### src/rtl/cipu_pkg.sv
// Shared types and defaults for the item stack/queue engine.
package cipu_pkg;

  // Top-level engine states.
  typedef enum logic [1:0] {
    IDLE,
    LOAD,
    POP,
    DRAIN
  } state_e;

  // Default stream control codes (ASCII ';', '$', '0').
  localparam logic [7:0] DEFAULT_DELIM_CODE = 8'd59;
  localparam logic [7:0] DEFAULT_END_CODE   = 8'd36;
  localparam logic [7:0] DEFAULT_ZERO_CODE  = 8'd48;

  // Width needed to hold any count from 0 to depth inclusive.
  function automatic int cnt_width(input int depth);
    return $clog2(depth + 1);
  endfunction

endpackage

### src/rtl/cipu_out_stage.sv
// Registered valid/ready output slice holding out_data/out_last.
// A new beat may be loaded whenever the slice is empty or its current beat
// is being taken, so back-to-back beats flow without bubbles.
module cipu_out_stage #(
  parameter int DATA_W = 8
) (
  input  logic              clk,
  input  logic              rst,
  input  logic              push_i,
  input  logic [DATA_W-1:0] push_data_i,
  input  logic              push_last_i,
  output logic              ready_o,
  output logic              out_valid_o,
  input  logic              out_ready_i,
  output logic [DATA_W-1:0] out_data_o,
  output logic              out_last_o
);

  logic              valid_q;
  logic [DATA_W-1:0] data_q;
  logic              last_q;

  assign ready_o     = !valid_q || out_ready_i;
  assign out_valid_o = valid_q;
  assign out_data_o  = data_q;
  assign out_last_o  = last_q;

  // Load a new beat when the slot frees up; otherwise hold the presented beat.
  always_ff @(posedge clk or posedge rst) begin
    // NOTE: sequential state uses non-blocking assignments so every register
    // samples pre-edge values, independent of block ordering.
    if (rst) begin
      valid_q <= 1'b0;
      data_q  <= '0;
      last_q  <= 1'b0;
    end else if (ready_o) begin
      valid_q <= push_i;
      if (push_i) begin
        data_q <= push_data_i;
        last_q <= push_last_i;
      end
    end
  end

endmodule

### src/rtl/cipu_stack_queue_engine.sv
// Item stack/queue engine: collects delimited groups of item codes into one
// storage array, pops a requested count of each group in LIFO order, keeps
// the rest, and drains everything kept in arrival order on the end code.
// Optional build macro CIPU_STATUS_EN adds occupancy and sticky overflow.
module cipu_stack_queue_engine
  import cipu_pkg::*;
#(
  parameter int                DATA_W     = 8,
  parameter int                DEPTH      = 16,
  parameter int                CNT_W      = cnt_width(DEPTH),
  parameter logic [DATA_W-1:0] DELIM_CODE = DATA_W'(DEFAULT_DELIM_CODE),
  parameter logic [DATA_W-1:0] END_CODE   = DATA_W'(DEFAULT_END_CODE),
  parameter logic [DATA_W-1:0] ZERO_CODE  = DATA_W'(DEFAULT_ZERO_CODE)
) (
  input  logic              clk,
  input  logic              rst,
  input  logic              in_valid,
  output logic              in_ready,
  input  logic [DATA_W-1:0] in_data,
  input  logic [CNT_W-1:0]  pop_num,
  output logic              out_valid,
  input  logic              out_ready,
  output logic [DATA_W-1:0] out_data,
  output logic              out_last,
  output logic              done_group,
  output logic              done_all
`ifdef CIPU_STATUS_EN
  ,
  output logic [CNT_W-1:0]  occupancy,
  output logic              overflow
`endif
);

  localparam int               AW      = (DEPTH > 1) ? $clog2(DEPTH) : 1;
  localparam logic [CNT_W-1:0] ONE     = CNT_W'(1);
  localparam logic [CNT_W-1:0] TWO     = CNT_W'(2);
  localparam logic [CNT_W-1:0] DEPTH_C = CNT_W'(DEPTH);

  state_e            state_q, state_d;
  logic [CNT_W-1:0]  base_q, base_d;   // retained item count
  logic [CNT_W-1:0]  top_q, top_d;     // retained + current group
  logic [CNT_W-1:0]  rd_q, rd_d;       // next storage index to emit
  logic [CNT_W-1:0]  rem_q, rem_d;     // beats still to hand to the slice
  logic              zero_q, zero_d;   // current burst is the lone ZERO beat
  logic              done_group_q, done_group_d;
  logic              done_all_q, done_all_d;

  logic [DATA_W-1:0] mem [DEPTH];
  logic              mem_we;

  logic              in_fire, out_fire;
  logic              is_delim, is_end;
  logic [CNT_W-1:0]  grp_cnt, pop_n;

  logic              push, push_last, stage_ready;
  logic [DATA_W-1:0] push_data;

  assign in_ready   = ((state_q == IDLE) || (state_q == LOAD)) && !rst;
  assign in_fire    = in_valid && in_ready;
  assign out_fire   = out_valid && out_ready;
  assign is_delim   = (in_data == DELIM_CODE);
  assign is_end     = (in_data == END_CODE);
  assign grp_cnt    = top_q - base_q;
  assign pop_n      = (pop_num < grp_cnt) ? pop_num : grp_cnt;
  assign done_group = done_group_q;
  assign done_all   = done_all_q;

  // Next-state, storage write and output-slice feed for the engine FSM.
  always_comb begin
    // NOTE: every variable gets a default first so no path leaves it
    // unassigned, which would otherwise infer a latch.
    state_d      = state_q;
    base_d       = base_q;
    top_d        = top_q;
    rd_d         = rd_q;
    rem_d        = rem_q;
    zero_d       = zero_q;
    done_group_d = 1'b0;
    done_all_d   = 1'b0;
    mem_we       = 1'b0;
    push         = 1'b0;
    push_data    = mem[rd_q[AW-1:0]];
    push_last    = (rem_q == ONE);

    case (state_q)
      IDLE, LOAD: begin
        if (in_fire) begin
          if (is_end) begin
            // Any open group joins the retained region; first drain beat
            // leaves in this same cycle.
            state_d = DRAIN;
            base_d  = top_q;
            push    = 1'b1;
            if (top_q == '0) begin
              push_data = ZERO_CODE;
              push_last = 1'b1;
              rem_d     = '0;
              zero_d    = 1'b1;
            end else begin
              push_data = mem[0];
              push_last = (top_q == ONE);
              rd_d      = ONE;
              rem_d     = top_q - ONE;
              zero_d    = 1'b0;
            end
          end else if (is_delim) begin
            // First pop beat comes from the top of the current group.
            state_d = POP;
            push    = 1'b1;
            if (pop_n == '0) begin
              push_data = ZERO_CODE;
              push_last = 1'b1;
              rem_d     = '0;
              zero_d    = 1'b1;
            end else begin
              push_data = mem[top_q[AW-1:0] - 1'b1];
              push_last = (pop_n == ONE);
              rd_d      = top_q - TWO;
              rem_d     = pop_n - ONE;
              zero_d    = 1'b0;
            end
          end else begin
            state_d = LOAD;
            if (top_q < DEPTH_C) begin
              mem_we = 1'b1;
              top_d  = top_q + ONE;
            end
          end
        end
      end

      POP: begin
        if ((rem_q != '0) && stage_ready) begin
          push  = 1'b1;
          rd_d  = rd_q - ONE;
          rem_d = rem_q - ONE;
        end
        if (out_fire && !zero_q) begin
          top_d = top_q - ONE;
        end
        if (out_fire && out_last) begin
          // Unpopped group items stay put and become retained.
          base_d       = top_d;
          done_group_d = 1'b1;
          state_d      = LOAD;
        end
      end

      DRAIN: begin
        if ((rem_q != '0) && stage_ready) begin
          push  = 1'b1;
          rd_d  = rd_q + ONE;
          rem_d = rem_q - ONE;
        end
        if (out_fire && out_last) begin
          base_d     = '0;
          top_d      = '0;
          done_all_d = 1'b1;
          state_d    = IDLE;
        end
      end

      default: state_d = IDLE;
    endcase
  end

  // Engine state registers and registered done pulses.
  always_ff @(posedge clk or posedge rst) begin
    if (rst) begin
      state_q      <= IDLE;
      base_q       <= '0;
      top_q        <= '0;
      rd_q         <= '0;
      rem_q        <= '0;
      zero_q       <= 1'b0;
      done_group_q <= 1'b0;
      done_all_q   <= 1'b0;
    end else begin
      state_q      <= state_d;
      base_q       <= base_d;
      top_q        <= top_d;
      rd_q         <= rd_d;
      rem_q        <= rem_d;
      zero_q       <= zero_d;
      done_group_q <= done_group_d;
      done_all_q   <= done_all_d;
    end
  end

  // Item storage write port.
  always_ff @(posedge clk) begin
    // NOTE: the storage array is deliberately not reset; base/top define
    // which entries are meaningful, so stale contents are never emitted.
    if (mem_we) begin
      mem[top_q[AW-1:0]] <= in_data;
    end
  end

  cipu_out_stage #(
    .DATA_W (DATA_W)
  ) u_out_stage (
    .clk         (clk),
    .rst         (rst),
    .push_i      (push),
    .push_data_i (push_data),
    .push_last_i (push_last),
    .ready_o     (stage_ready),
    .out_valid_o (out_valid),
    .out_ready_i (out_ready),
    .out_data_o  (out_data),
    .out_last_o  (out_last)
  );

`ifdef CIPU_STATUS_EN
  logic overflow_q;
  logic item_drop;

  assign item_drop = in_fire && !is_delim && !is_end && (top_q == DEPTH_C);
  assign occupancy = top_q;
  assign overflow  = overflow_q;

  // Sticky overflow flag, cleared when a drain completes.
  always_ff @(posedge clk or posedge rst) begin
    if (rst) begin
      overflow_q <= 1'b0;
    end else if (done_all_d) begin
      overflow_q <= 1'b0;
    end else if (item_drop) begin
      overflow_q <= 1'b1;
    end
  end
`endif

endmodule

### config.mk
export PLATFORM = asap7
export DESIGN_NAME = cipu_stack_queue_engine
export DESIGN_NICKNAME = d
export VERILOG_FILES = /design/src/rtl/cipu_pkg.sv /design/src/rtl/cipu_out_stage.sv /design/src/rtl/cipu_stack_queue_engine.sv
export SDC_FILE = /design/constraint.sdc
export NUM_CORES = 1
export LEC_CHECK = 0
export BUFFER_PORTS_ARGS = -buffer_cell BUFx2_ASAP7_75t_R
export CORE_ASPECT_RATIO = 1.4
export CORE_UTILIZATION = 35
export CORNER = WC
export DETAILED_ROUTE_END_ITERATION = 6
export PLACE_DENSITY_LB_ADDON = 0.1
export SYNTH_ARGS = -nofsm -noshare
export SYNTH_HDL_FRONTEND = slang
export SYNTH_SLANG_ARGS = --single-unit
### constraint.sdc
# times in ps, capacitances in fF
create_clock -name clk -period 980 [get_ports clk]
set_input_delay 98 -clock clk [delete_from_list [all_inputs] [get_ports clk]]
set_output_delay 98 -clock clk [all_outputs]
set_load 0.5 [all_outputs]
* Word-level counts from Yosys, hierarchy flattened *
Memory sizes are Yosys's and may differ from the RTL's.
Cells that the tools add are included.
W data, S select, Z words.

word-level totals
  RAM bits = 128
  memories = 1
  output and inout port bits = 13
  bits of input ports = 17
  flip-flop bits (word level) = 35
  logic and storage cells = 133

cells by class
  reduce and logical (&&, ||, !) cells = 25
  order comparisons = 2
  muxes and demuxes = 64
  eq/ne operators = 21
  $add $sub $neg = 9

memory list
  memory  words  width  read ports  clocked after Yosys merged registers in  write ports  line                           source
  mem     16     8      3           0                                        1            cipu_stack_queue_engine.sv:48  logic [DATA_W-1:0] mem [DEPTH];

operator list
  cell                   count
  $mux W5                23
  $mux W8                6
  $pmux W5 S3            3
  $mux W1                24
  $sub A5 B1 Y5 const B  4
  $ne A2 B2 Y1 const B   9
  $eq A8 B6 Y1 const B   2
  $eq A5 B1 Y1 const B   3
  $add A5 B1 Y5 const B  2
  $logic_not A5 Y1       2
  $mux W2                5
  $pmux W5 S2            1
  $ne A3 B3 Y1 const B   3
  $reduce_and A3 Y1      3
  $logic_and A1 B1 Y1    6
  $pmux W2 S3            1
  $reduce_and A6 Y1      1
  $lt A5 B5 Y1           1
  $lt A5 B5 Y1 const B   1
  $reduce_and A5 Y1      1
  $reduce_bool A5 Y1     1
  $sub A5 B2 Y5 const B  1
  $sub A5 B5 Y5          1
  $eq A2 B2 Y1 const B   2
  11 further kinds       15

* Logic depth before layout (Yosys ltp) *
Gate-level depths: netlist of the first run.

  depth in word-level cells = 9
  mapped depth = 16
  depth with buffers taken out = 13

* Modules after synthesis *
A second synthesis of the first run with hierarchy kept.

second synthesis, totals
  cell total of the unflattened synthesis = 1209
  area total of the unflattened synthesis = 148.104 sq um

modules (own cells, without submodules)
  module                   cells each  seq. area each (sq um)  instances  area each (sq um)
  cipu_stack_queue_engine  1163        46.423                  1          141.499
  cipu_out_stage           46          3.791                   1          6.605

* Worst setup path after synthesis of the first run *
No wires, ideal clock.

  path type = register to register
  start point = register top_q[0]
  end point = register rem_q[2]
  path buffers = 4
  cell stages (with the launch flop) = 17
  slack = 156.2 ps
  data required time = 941.3 ps
  data arrival time = 785.1 ps
  clock period less this slack = 823.8 ps
  library setup time = 38.7 ps
  path through = DFFASRHQNx1 BUFx3 BUFx2 BUFx2 AND2x2 FAx1 XNOR2x2 XNOR2x2 OAI22x1 AO32x1 AO21x1 BUFx6f AO21x1 AOI22x1 XOR2x2 OR3x1 AOI22x1

between the ends
  longest elaborated chain between the ends = 9
  elaborated cells between the ends (all ways) = 13
  those cells by class = add/sub (3); order compare (1); mux (7); reduce/logical (2)

RTL lines
  item                                                      line                                                            source
  from (decl)                                               cipu_stack_queue_engine.sv:41                                   logic [CNT_W-1:0] top_q, top_d;
  from (signal assigned)                                    cipu_stack_queue_engine.sv:181                                  top_q <= top_d;
  $sub A5 B5 Y5                                             cipu_stack_queue_engine.sv:63                                   assign grp_cnt = top_q - base_q;
  $lt A5 B5 Y1                                              cipu_stack_queue_engine.sv:64                                   assign pop_n = (pop_num < grp_cnt) ? pop_num : grp_cnt;
  $mux W5                                                   cipu_stack_queue_engine.sv:64
  $sub A5 B1 Y5 / $logic_not A5 Y1 (equally long branches)  cipu_stack_queue_engine.sv:119, cipu_stack_queue_engine.sv:110
  $mux W5                                                   cipu_stack_queue_engine.sv:110                                  if (pop_n == '0) begin
  $mux W5                                                   cipu_stack_queue_engine.sv:106                                  end else if (is_delim) begin
  $mux W5 (*)                                               cipu_stack_queue_engine.sv:88                                   if (is_end) begin
  $mux W5 (*)                                               cipu_stack_queue_engine.sv:87                                   if (in_fire) begin
  $pmux W5 S2 (*)                                           cipu_stack_queue_engine.sv:85                                   case (state_q)
  to (signal assigned)                                      cipu_stack_queue_engine.sv:183                                  rem_q <= rem_d;
  to (decl)                                                 cipu_stack_queue_engine.sv:43                                   logic [CNT_W-1:0] rem_q, rem_d;

Every way passes the cells marked *; elsewhere a longest branch is shown, timed or not. The select of a mux whose other input is x is not followed.
A chain may end at the register's enable or synchronous reset.

* Worst setup path after layout of the first run *
  start point = register base_q[0]
  end point = register rd_q[0]

between the ends
  longest elaborated chain between the ends = 6

RTL lines
  item                             line                            source
  from (decl)                      cipu_stack_queue_engine.sv:40   logic [CNT_W-1:0] base_q, base_d;
  from (signal assigned)           cipu_stack_queue_engine.sv:180  base_q <= base_d;
  $sub A5 B5 Y5 (*)                cipu_stack_queue_engine.sv:63
  $lt A5 B5 Y1                     cipu_stack_queue_engine.sv:64
  $mux W5 (*)                      cipu_stack_queue_engine.sv:64
  $logic_not A5 Y1 (*)             cipu_stack_queue_engine.sv:110
  $ne A3 B3 Y1 (no line) (*)       -
  $reduce_and A6 Y1 (no line) (*)  -
  to (signal assigned)             cipu_stack_queue_engine.sv:182  rd_q <= rd_d;
  to (decl)                        cipu_stack_queue_engine.sv:42   logic [CNT_W-1:0] rd_q, rd_d;

Every way passes the cells marked *; elsewhere a longest branch is shown, timed or not.

==> impl_table.tex, run 1 <==
\begin{tabular}{lr}
\hline
Metric & Value \\
\hline
\multicolumn{2}{l}{\textbf{Clocking}} \\
\quad CTS Sinks & 162 \\
\quad CTS Root Buffer Type & BUFx8\_ASAP7\_75t\_R \\
\quad Cts bufs inserted & 17 \\
\quad CTS tree & built \\
\quad Post-CTS setup buffers & 0 \\
\quad Worst-case clock buffer depth & 2 \\
\quad Clock slew seen by the registers of the worst setup and hold paths & 21 ps \\
\quad Skew-Pair Late Insertion Delay & 116 ps \\
\quad H-Tree Level Count & 4 \\
\multicolumn{2}{l}{\textbf{Die}} \\
\quad IO Count & 30 \\
\quad Area inside the core boundary & 417 µm² \\
\quad Die Span Y & 26.3 µm \\
\quad Die area & 510 µm² \\
\quad Initial cell density of the core & 35.5\% \\
\quad Die width & 19.4 µm \\
\quad Placement Rows & 89 \\
\multicolumn{2}{l}{\textbf{Synthesis}} \\
\quad Portion of the post-synthesis area used by sequential elements & 33.9\% \\
\quad Leading register cell type out of synthesis & DFFHQNx1\_ASAP7\_75t\_R \\
\quad Share of the synthesized area in the top cell type & 25.2\% \\
\quad Cell count after synthesis & 1191 \\
\quad Flip-flop and latch count after synthesis & 162 \\
\quad Library cell occupying the most area in the post-synthesis netlist & DFFHQNx1\_ASAP7\_75t\_R \\
\quad Synth warnings & 1 \\
\quad Mean area per synthesized cell & 0.124 µm² \\
\quad FFs w/ async S/R, synth & 21.0\% \\
\quad Cell Area, Synth & 148 µm² \\
\quad Largest cells by area after synthesis & DFFHQNx1\_ASAP7\_75t\_R, NAND2x1\_ASAP7\_75t\_R, OA21x2\_ASAP7\_75t\_R \\
\quad Cell variety after synth & 44 \\
\multicolumn{2}{l}{\textbf{Global routing}} \\
\quad GRT Resource Usage Total & 10.4\% \\
\quad Largest net degree at the start of global routing & 46 \\
\quad Vias in the first global route & 9972 \\
\quad Wire length of the first global-routing pass & 6.32 mm \\
\quad Congestion Overflow GR & 0 \\
\multicolumn{2}{l}{\textbf{Placed design}} \\
\quad Final weighted congestion in routability-driven placement & 0.592 \\
\quad Port bufs & 29 \\
\quad Detailed placer's ending HPWL & 2.97 mm \\
\quad Number of placed cells counting well taps & 1343 \\
\multicolumn{2}{l}{\textbf{STA}} \\
\quad Final setup violation count & 0 \\
\quad TNS Setup & 0 ps \\
\quad Pin slew with the least headroom to its limit & 256 ps \\
\quad Worst setup skew after layout & 10.3 ps \\
\quad Part of the cycle the worst path needs & 78.2\% \\
\quad Maximum operating frequency & 1300 MHz \\
\quad Tmin final & 766 ps \\
\quad Worst slew margin relative to its limit & 19.9\% \\
\quad Unrepaired setup endpoints after global routing & false \\
\quad Slew Viols, Final & 0 \\
\quad Final Hold Viols & 0 \\
\multicolumn{2}{l}{\textbf{Pwr}} \\
\quad Power per cell area & 5300 nW/µm² \\
\quad Largest voltage drop on the vdd net & 1.51 mV \\
\quad Leakage Power & 1960 nW \\
\multicolumn{2}{l}{\textbf{Final layout}} \\
\quad Number of diodes added for antenna fixing & 0 \\
\quad Growth of design area from synthesis to finish & 6.88\% \\
\quad Non-filler cells, final & 1376 \\
\quad Post-layout utilization of the core & 38.0\% \\
\quad Share of layout cells above drive strength 1 & 33.8\% \\
\quad Post-layout nets & 1204 \\
\multicolumn{2}{l}{\textbf{Route}} \\
\quad Via count & 11.2k \\
\quad Drt via density & 8.13 \\
\quad Wire length the detailed router placed on M2 & 1.66 mm \\
\quad Average wire length per cell after detail routing & 3.19 µm \\
\quad Starting DRT DRC Count & 304 \\
\quad DR WL M3 & 2.35 mm \\
\quad DRC violation count after routing & 0 \\
\quad First-pass iteration count of the detailed router & 5 \\
\quad Aggregate routed wire length & 4.39 mm \\
\quad Remaining number of nets flagged by the antenna check after routing & 0 \\
\quad Routed M4 length & 230 µm \\
\multicolumn{2}{l}{\textbf{Flow run}} \\
\quad Reported max-cap violation count & 0 \\
\multicolumn{2}{l}{\textbf{Worst setup path}} \\
\quad Crit-path max FO & 8 \\
\quad Setup crit end kind & flip-flop \\
\quad Arrival time reported for the critical path endpoint & 847 ps \\
\quad Data required time of the critical path & 1061 ps \\
\quad CP Launch Type & flip-flop \\
\quad Crit path kind & reg -> reg \\
\multicolumn{2}{l}{\textbf{Worst hold path}} \\
\quad Worst Hold Class & in -> async \\
\multicolumn{2}{l}{\textbf{Outcome}} \\
\quad Status & completed \\
\hline
\end{tabular}
-- where the power goes --
| group | internal (mW) | total [mW] | switching, mW |
|---|---|---|---|
| registers | 0.191 | 0.219 | 0.0278 |
| clock network | 0.129 | 0.197 | 0.0678 |
| logic | 0.194 | 0.421 | 0.226 |
-- synthesized netlist by cell type (6+ instances only) --
| master | number |
|---|---|
| AND2x2_ASAP7_75t_R | 68 |
| AND3x1_ASAP7_75t_R | 31 |
| AO21x1_ASAP7_75t_R | 150 |
| AO221x1_ASAP7_75t_R | 37 |
| AOI21x1_ASAP7_75t_R | 7 |
| BUFx2_ASAP7_75t_R | 101 |
| DFFASRHQNx1_ASAP7_75t_R | 34 |
| DFFHQNx1_ASAP7_75t_R | 128 |
| INVx1_ASAP7_75t_R | 64 |
| NAND2x1_ASAP7_75t_R | 178 |
| NOR2x1_ASAP7_75t_R | 22 |
| OA211x2_ASAP7_75t_R | 42 |
| OA21x2_ASAP7_75t_R | 148 |
| OA22x2_ASAP7_75t_R | 6 |
| OAI21x1_ASAP7_75t_R | 15 |
| OAI22x1_ASAP7_75t_R | 16 |
| OR2x2_ASAP7_75t_R | 22 |
| OR3x1_ASAP7_75t_R | 42 |
| OR4x1_ASAP7_75t_R | 7 |
| XNOR2x2_ASAP7_75t_R | 14 |
-- registers in the layout, indices dropped and copies added (netlist names), 2 cells and up --
signal,cells
base_q,5
state_q,2
rd_q,4
top_q,5
rem_q,5
mem,128
u_out_stage.out_data_o,8
-- worst paths after layout --
path / start / endpoint / slack (ps) / cells past startpoint
setup / recovery: base_q[0] / rd_q[0] / 214 / 13
hold / removal: rst / done_group / 22 / 3
setup reg to reg: base_q[0] / rd_q[0] / 214 / 13
hold reg to reg: base_q[4] / base_q[4] / 89 / 1
max in group asynchronous: rst / top_q[1] / 792 / 4
min in group clk: out_ready / u_out_stage.out_valid_o / 43 / 3
-- kinds of logic after synthesis --
group	Yosys count	synth area share (%)
compound gates	451	33.2
simple gates	382	23.0
buf+inv	172	7.35
flops	162	33.9
xor+xnor	19	2.06
fa+ha+maj	4	0.453
other cells	1	0.0296
-- metal layers --
metal  global-route usage [%]  vias to the layer above  share of wire [%]
M1                          -                     4102                  -
M2                       22.2                     6475                 38
M3                       23.5                      507                 54
M4                       1.67                       90                5.2
M5                       2.54                       10                2.6
M6                      0.126                        9               0.14
M7                      0.369                        -               0.52
-- cell usage in the layout, fill, tap and decap left out, types with 4 or more instances in the layout --
master and count:
XNOR2x2_ASAP7_75t_R 14, INVx1_ASAP7_75t_R 62, AND4x1_ASAP7_75t_R 5, BUFx16f_ASAP7_75t_R 16, AO32x1_ASAP7_75t_R 4, OA211x2_ASAP7_75t_R 42, OAI21x1_ASAP7_75t_R 15, OA21x2_ASAP7_75t_R 148
AO21x1_ASAP7_75t_R 150, AND3x1_ASAP7_75t_R 31, OAI22x1_ASAP7_75t_R 16, OA22x2_ASAP7_75t_R 6, TIEHIx1_ASAP7_75t_R 34, XOR2x2_ASAP7_75t_R 5, OR4x1_ASAP7_75t_R 7, AO221x1_ASAP7_75t_R 37
INVx2_ASAP7_75t_R 4, AOI21x1_ASAP7_75t_R 7, NAND3x1_ASAP7_75t_R 4, AND2x2_ASAP7_75t_R 68, OR2x2_ASAP7_75t_R 22, BUFx2_ASAP7_75t_R 48, AOI211x1_ASAP7_75t_R 5, NAND2x1_ASAP7_75t_R 178
NOR2x1_ASAP7_75t_R 22, DFFHQNx1_ASAP7_75t_R 128, OR3x1_ASAP7_75t_R 42, DFFASRHQNx1_ASAP7_75t_R 34
-- repair_timing --
item	CTS	global route
resized for setup	0	0
hold endpoints to repair	7	0
hold buffers	1	0
-- metrics by stage --
step	total power, mW	worst slack, ps	hold slack [ps]	cell area, µm²
after detailed placement	0.641	224	89.7	150
after global placement	0.642	226	85.8	150
after floorplan	0.573	156	79.5	149
final	0.838	214	22.4	158
after CTS	0.837	216	21.4	158
after global routing	0.862	185	20.8	158
-- critical path, cell delays in order (launching register included) --
cell                     delay (ps)
DFFASRHQNx1_ASAP7_75t_R          96
INVx1_ASAP7_75t_R                29
AND2x2_ASAP7_75t_R               38
FAx1_ASAP7_75t_R                 48
XNOR2x2_ASAP7_75t_R              69
XNOR2x2_ASAP7_75t_R              55
OAI22x1_ASAP7_75t_R              24
AO32x1_ASAP7_75t_R               55
AO21x1_ASAP7_75t_R               62
AO21x1_ASAP7_75t_R               55
AOI22x1_ASAP7_75t_R              60
AO31x2_ASAP7_75t_R               72
AO21x1_ASAP7_75t_R               34
OA21x2_ASAP7_75t_R               32
-- final cells by class --
class	count	area, µm²
well taps	178	5.19
repair buffers	47	3.50
fillers	2099	258
clock buffers	28	7.55
flip-flops and latches	162	50.2
multi-input cells	856	86.8
inverters	67	3.02
tie cells	34	1.49
clock inverters	4	0.350
Power figures use the tool's default switching activity.
==> inputs of run 2 (changes only) <==
clock period = 770 ps   (was 980 ps; I/O delays follow)
==> impl_table.tex, run 2 (synthesis results as in run 1) <==
\begin{tabular}{lr}
\hline
Metric & Value \\
\hline
\multicolumn{2}{l}{\textbf{Worst setup path}} \\
\quad Crit-path max FO & 7 \\
\quad Setup crit end kind & flip-flop \\
\quad Worst setup startpoint & base\_q[0] \\
\quad Crit path kind & reg -> reg \\
\quad Arrival time reported for the critical path endpoint & 826 ps \\
\quad CP Cell Sequence & INVx1 -> AND2x4 -> FAx1 -> XNOR2x2 -> XNOR2x2 -> OAI22x1 -> AO32x1 -> AO21x2 -> AO21x1 -> AOI22x1 -> AO21x2 -> OR2x2 -> AO221x2 \\
\quad CP Launch Type & flip-flop \\
\quad R2r setup slk & 25 ps \\
\quad Family with the most delay on the worst path & compound AO/OA/AOI/OAI gates \\
\quad Reg2reg start & base\_q[0] \\
\quad Total buffers and inverters traversed by the critical path & 1 \\
\quad Slowest stage delay, CP & 87 ps \\
\quad Data required time of the critical path & 851 ps \\
\quad Slowest cell on the critical path & DFFASRHQNx1\_ASAP7\_75t\_R \\
\multicolumn{2}{l}{\textbf{STA}} \\
\quad Tmin final & 745 ps \\
\quad Worst slew margin relative to its limit & 22.0\% \\
\quad Slew Viols, Final & 0 \\
\quad Worst setup skew after layout & 10.0 ps \\
\quad Least setup slack across all paths after layout & 24.9 ps \\
\quad Final Hold Viols & 0 \\
\quad Unrepaired setup endpoints after global routing & false \\
\quad Pin slew with the least headroom to its limit & 250 ps \\
\quad Part of the cycle the worst path needs & 96.8\% \\
\quad Maximum operating frequency & 1340 MHz \\
\quad Final setup violation count & 0 \\
\multicolumn{2}{l}{\textbf{Pwr}} \\
\quad Power share of the sequential group & 26.1\% \\
\quad Largest voltage drop on the vdd net & 1.91 mV \\
\quad Power share of the clock group & 21.6\% \\
\quad Combinational fraction of design power & 52.3\% \\
\quad Sw Share & 39.5\% \\
\quad Cell-internal power & 633 µW \\
\quad Power per cell area & 6540 nW/µm² \\
\quad Switching power summed over all nets & 415 µW \\
\quad Leakage Power & 2010 nW \\
\multicolumn{2}{l}{\textbf{Final layout}} \\
\quad Commonest cells after routing, fill and taps aside & NAND2x1\_ASAP7\_75t\_R, AO21x1\_ASAP7\_75t\_R, OA21x2\_ASAP7\_75t\_R \\
\quad Share of layout cells above drive strength 1 & 36.0\% \\
\quad Max reg flops & 128 \\
\quad Most common cell after layout, fill and taps aside & NAND2x1\_ASAP7\_75t\_R \\
\quad Number of diodes added for antenna fixing & 0 \\
\quad Post-layout nets & 1244 \\
\quad Growth of design area from synthesis to finish & 8.52\% \\
\quad Final design area excluding fillers & 161 µm² \\
\quad Non-filler cells, final & 1416 \\
\multicolumn{2}{l}{\textbf{Route}} \\
\quad Average wire length per cell after detail routing & 3.13 µm \\
\quad Via count & 11.3k \\
\quad Aggregate routed wire length & 4.43 mm \\
\quad Routed M4 length & 223 µm \\
\quad DR WL M3 & 2.50 mm \\
\quad DRC violation count after routing & 0 \\
\quad Starting DRT DRC Count & 217 \\
\quad Remaining number of nets flagged by the antenna check after routing & 0 \\
\quad Drt via density & 7.99 \\
\quad First-pass iteration count of the detailed router & 4 \\
\quad Wire length the detailed router placed on M2 & 1.64 mm \\
\multicolumn{2}{l}{\textbf{Clocking}} \\
\quad Clock slew seen by the registers of the worst setup and hold paths & 20 ps \\
\quad H-Tree Level Count & 4 \\
\quad Post-CTS setup buffers & 0 \\
\quad Skew-Pair Late Insertion Delay & 117 ps \\
\quad Cts bufs inserted & 17 \\
\quad CTS tree & built \\
\quad CTS Root Buffer Type & BUFx8\_ASAP7\_75t\_R \\
\quad Worst-case clock buffer depth & 2 \\
\quad CTS Sinks & 162 \\
\multicolumn{2}{l}{\textbf{Placed design}} \\
\quad Number of placed cells counting well taps & 1382 \\
\quad Port bufs & 29 \\
\quad Placed Area & 153 µm² \\
\quad Pre-CTS setup slack & 21.3 ps \\
\quad Final weighted congestion in routability-driven placement & 0.585 \\
\quad Detailed placer's ending HPWL & 3.12 mm \\
\multicolumn{2}{l}{\textbf{Global routing}} \\
\quad Congestion Overflow GR & 0 \\
\quad Vias in the first global route & 9825 \\
\quad Wire length of the first global-routing pass & 6.33 mm \\
\quad Largest net degree at the start of global routing & 70 \\
\quad GRT Resource Usage Total & 10.5\% \\
\multicolumn{2}{l}{\textbf{Outcome}} \\
\quad Status & completed \\
\multicolumn{2}{l}{\textbf{Flow run}} \\
\quad Reported max-cap violation count & 0 \\
\multicolumn{2}{l}{\textbf{Die}} \\
\quad Die width & 19.4 µm \\
\quad Area inside the core boundary & 417 µm² \\
\quad Die Span Y & 26.3 µm \\
\quad IO Count & 30 \\
\quad Initial cell density of the core & 35.5\% \\
\quad Die area & 510 µm² \\
\quad Placement Rows & 89 \\
\multicolumn{2}{l}{\textbf{Worst hold path}} \\
\quad Worst hold path startpoint & in\_data[1] \\
\quad Worst Hold Class & in -> reg \\
\hline
\end{tabular}
[run 2: cell count changes in the layout (fill, tap and decap cells not counted), sizes merged]
cell,delta
BUF,+33
INV,+7
[run 2: routing by layer]
layer / share of wire [%] / GRT usage [%]
M3: 56 / 24.6
M2: 37 / 22.0
M4: 5.0 / 1.81
M5: 1.6 / 1.84
M7: 0 / 0
M6: 0 / 0
[run 2: cell type report]
cell class | count | area (µm²)
Tie cell | 34 | 1.49
Multi-Input combinational cell | 856 | 86.9
Fill cell | 2090 | 256
Sequential cell | 162 | 50.2
Clock inverter | 11 | 0.933
Tap cell | 178 | 5.19
Inverter | 67 | 3.02
Clock buffer | 21 | 6.07
Timing Repair Buffer | 87 | 6.75
[run 2: path summary, 6_finish.rpt]
kind / depth (start not counted) / end
worst max-delay path: 13 / u_out_stage.out_data_o[5]
worst min-delay path: 2 / mem[0][1]
worst max register to register: 13 / u_out_stage.out_data_o[5]
worst min register to register: 1 / u_out_stage.out_data_o[2]
max in group asynchronous: 5 / done_all
min in group asynchronous: 4 / u_out_stage.out_last_o
[run 2: timing repair]
action	in CTS	in global routing
endpoints found under the setup margin	0	6
resized for setup	0	1
endpoints found under the hold margin	7	6
hold buffers	1	1
[run 2: stage by stage]
stage / utilization (%) / setup TNS, ps / hold WS [ps] / power (mW)
3_3_place_gp: 36.8 / 0 / 88.0 / 0.824
3_5_place_dp: 36.8 / 0 / 88.9 / 0.824
5_1_grt: 38.5 / 0 / 7.00 / 1.08
4_1_cts: 38.5 / 0 / 0.960 / 1.05
6_report: 38.5 / 0 / 12.6 / 1.05
2_1_floorplan: - / -11.4 / 79.5 / 0.736
[run 2: power by group through the flow]
| stage | clock, mW | sequential (mW) | combinational [mW] |
|---|---|---|---|
| after floorplan | 0 | 0.271 | 0.464 |
| after global placement | 0 | 0.280 | 0.544 |
| after detailed placement | 0 | 0.280 | 0.544 |
| after CTS | 0.229 | 0.274 | 0.545 |
| after global routing | 0.236 | 0.276 | 0.570 |
| final | 0.227 | 0.274 | 0.549 |
==> inputs of run 3 (changes only) <==
--- a/config.mk
+++ b/config.mk
@@ -6,9 +6,9 @@
 export NUM_CORES = 1
 export LEC_CHECK = 0
-export BUFFER_PORTS_ARGS = -buffer_cell BUFx2_ASAP7_75t_R
 export CORE_ASPECT_RATIO = 1.4
 export CORE_UTILIZATION = 35
 export CORNER = WC
 export DETAILED_ROUTE_END_ITERATION = 6
+export DONT_BUFFER_PORTS = 1
 export PLACE_DENSITY_LB_ADDON = 0.1
 export SYNTH_ARGS = -nofsm -noshare
==> constraint.sdc (replaced) <==
# times in ps, capacitances in fF
create_clock -name clk -period 770 [get_ports clk]
set_input_delay 115.5 -clock clk [delete_from_list [all_inputs] [get_ports clk]]
set_output_delay 115.5 -clock clk [all_outputs]
set_load 0.5 [all_outputs]
==> impl_table.tex, run 3 (synthesis results as in run 1) <==
\begin{tabular}{lr}
\hline
Metric & Value \\
\hline
\multicolumn{2}{l}{\textbf{Route}} \\
\quad Starting DRT DRC Count & 257 \\
\quad Via count & 11.1k \\
\quad Drt via density & 8.09 \\
\quad First-pass iteration count of the detailed router & 4 \\
\quad Average wire length per cell after detail routing & 3.16 µm \\
\quad DRC violation count after routing & 0 \\
\quad Remaining number of nets flagged by the antenna check after routing & 0 \\
\quad Aggregate routed wire length & 4.35 mm \\
\multicolumn{2}{l}{\textbf{Placed design}} \\
\quad Port bufs & 0 \\
\quad Pre-CTS setup slack & 22.8 ps \\
\quad Final weighted congestion in routability-driven placement & 0.598 \\
\quad Detailed placer's ending HPWL & 3.06 mm \\
\multicolumn{2}{l}{\textbf{Worst setup path}} \\
\quad Worst reg2reg path depth & 11 \\
\quad CP Launch Type & flip-flop \\
\quad Crit path kind & reg -> reg \\
\quad Arrival time reported for the critical path endpoint & 831 ps \\
\quad Setup crit end kind & flip-flop \\
\quad R2r setup slk & 19 ps \\
\quad Data required time of the critical path & 850 ps \\
\quad Worst reg2reg endpoint & u\_out\_stage.out\_data\_o[5] \\
\quad Dominant cell type by count on the critical path & AO21x2\_ASAP7\_75t\_R \\
\quad Reg2reg start & top\_q[1] \\
\quad CP Cell Sequence & BUFx3 -> INVx3 -> OA211x2 -> OR4x1 -> AO32x1 -> AO21x2 -> AO21x1 -> AOI22x1 -> AO21x2 -> OR2x2 -> AO221x2 \\
\quad Crit-path max FO & 31 \\
\quad Slowest stage delay, CP & 99 ps \\
\quad Slowest cell on the critical path & DFFASRHQNx1\_ASAP7\_75t\_R \\
\multicolumn{2}{l}{\textbf{Pwr}} \\
\quad PnR Total Power & 1.05 mW \\
\quad Leakage Power & 1970 nW \\
\quad Largest voltage drop on the vdd net & 2.14 mV \\
\quad Power per cell area & 6630 nW/µm² \\
\multicolumn{2}{l}{\textbf{Die}} \\
\quad Die width & 19.4 µm \\
\quad Die area & 510 µm² \\
\quad Initial cell density of the core & 35.5\% \\
\quad Die Span Y & 26.3 µm \\
\quad Area inside the core boundary & 417 µm² \\
\quad Placement Rows & 89 \\
\quad IO Count & 30 \\
\multicolumn{2}{l}{\textbf{Worst hold path}} \\
\quad Worst hold path cell count & 1 \\
\quad Worst Hold Class & in -> reg \\
\quad Worst Hold End & mem[0][5] \\
\quad Worst hold path startpoint & in\_data[5] \\
\multicolumn{2}{l}{\textbf{STA}} \\
\quad Part of the cycle the worst path needs & 97.5\% \\
\quad Worst setup skew after layout & 11.5 ps \\
\quad Final setup violation count & 0 \\
\quad Tmin final & 751 ps \\
\quad Maximum operating frequency & 1330 MHz \\
\quad TNS Setup & 0 ps \\
\quad Worst slew margin relative to its limit & 23.2\% \\
\quad Pin slew with the least headroom to its limit & 246 ps \\
\quad Unrepaired setup endpoints after global routing & false \\
\quad Final Hold Viols & 0 \\
\quad Slew Viols, Final & 0 \\
\quad Least setup slack across all paths after layout & 19.0 ps \\
\multicolumn{2}{l}{\textbf{Final layout}} \\
\quad Most common cell after layout, fill and taps aside & NAND2x1\_ASAP7\_75t\_R \\
\quad FILL cells & 2101 \\
\quad Number of diodes added for antenna fixing & 0 \\
\quad Growth of design area from synthesis to finish & 6.67\% \\
\quad Commonest cells after routing, fill and taps aside & NAND2x1\_ASAP7\_75t\_R, AO21x1\_ASAP7\_75t\_R, OA21x2\_ASAP7\_75t\_R \\
\quad Max reg flops & 128 \\
\quad Post-layout nets & 1205 \\
\quad Share of layout cells above drive strength 1 & 33.9\% \\
\multicolumn{2}{l}{\textbf{Flow run}} \\
\quad Reported max-cap violation count & 0 \\
\multicolumn{2}{l}{\textbf{Global routing}} \\
\quad Wire length of the first global-routing pass & 6.17 mm \\
\quad Vias in the first global route & 9451 \\
\quad Congestion Overflow GR & 0 \\
\quad GRT Resource Usage Total & 10.2\% \\
\quad Largest net degree at the start of global routing & 53 \\
\multicolumn{2}{l}{\textbf{Clocking}} \\
\quad Cts bufs inserted & 17 \\
\quad Skew-Pair Late Insertion Delay & 119 ps \\
\quad CTS Sinks & 162 \\
\quad CTS tree & built \\
\quad Worst-case clock buffer depth & 2 \\
\quad Clock slew seen by the registers of the worst setup and hold paths & 20 ps \\
\quad H-Tree Level Count & 4 \\
\quad CTS Root Buffer Type & BUFx8\_ASAP7\_75t\_R \\
\multicolumn{2}{l}{\textbf{Outcome}} \\
\quad Status & completed \\
\hline
\end{tabular}
## run 3: changes by cell type in the layout (fill, tap and decap cells not counted), sizes merged
cell	change
INV	-5
BUF	-34
## run 3: per-stage QoR
step	hold slack (ps)	util, %	instances	cell area (µm²)
finish	5.39	37.9	1377	158
global route	0.885	37.9	1377	158
CTS	2.85	37.8	1375	158
detailed placement	87.5	36.1	1342	150
global placement	88.8	36.1	1342	150
floorplan	79.5	-	1224	150
## run 3: where the power goes
part / switching (mW) / total, mW / internal [mW]
sequential: 0.0310 / 0.275 / 0.243
combinational: 0.287 / 0.537 / 0.249
clock: 0.0862 / 0.234 / 0.148
total: 0.404 / 1.05 / 0.640
## run 3: worst max-delay path by stage
stage,slack [ps],cells past startpoint,endpoint,from
5_1_grt,3,11,u_out_stage.out_data_o[5],top_q[1]
3_3_place_gp,24,13,u_out_stage.out_data_o[2],base_q[0]
6_report,19,11,u_out_stage.out_data_o[5],top_q[1]
3_5_place_dp,23,11,u_out_stage.out_data_o[5],top_q[1]
2_1_floorplan,-8,16,u_out_stage.out_data_o[5],top_q[0]
4_1_cts,16,13,u_out_stage.out_data_o[2],base_q[0]
## run 3: worst max-delay path, delay by kind of cell (launching register included)
| family | cells | cell delay (ps) |
|---|---|---|
| compound gates | 7 | 391 |
| simple gates | 2 | 106 |
| buf+inv | 2 | 111 |
| flops | 1 | 99 |
## run 3: area by class of cell
cell class | count | area, µm² | share of cell area (%)
clock inverter | 6 | 0.496 | 0.314
timing repair buffer | 48 | 3.76 | 2.38
multi-input combinational | 856 | 86.9 | 55.0
sequential | 162 | 50.2 | 31.8
tap | 178 | 5.19 | 3.29
tie | 34 | 1.49 | 0.942
inverter | 67 | 3.02 | 1.91
clock buffer | 26 | 6.77 | 4.29
## run 3: repair_timing
item	in CTS	in global routing
hold buffers	1	1
gates resized for setup	0	1
setup endpoints to repair	0	8
setup buffers	0	1
hold endpoints to repair	8	1
## run 3: metal layers
| layer | up-vias | track usage (%) | wire (µm) |
|---|---|---|---|
| M7 | - | 0 | 0 |
| M6 | 0 | 0 | 0 |
| M5 | 0 | 2.37 | 105 |
| M4 | 54 | 1.87 | 248 |
| M3 | 540 | 23.4 | 2400 |
| M2 | 6443 | 21.5 | 1590 |
| M1 | 4104 | - | - |
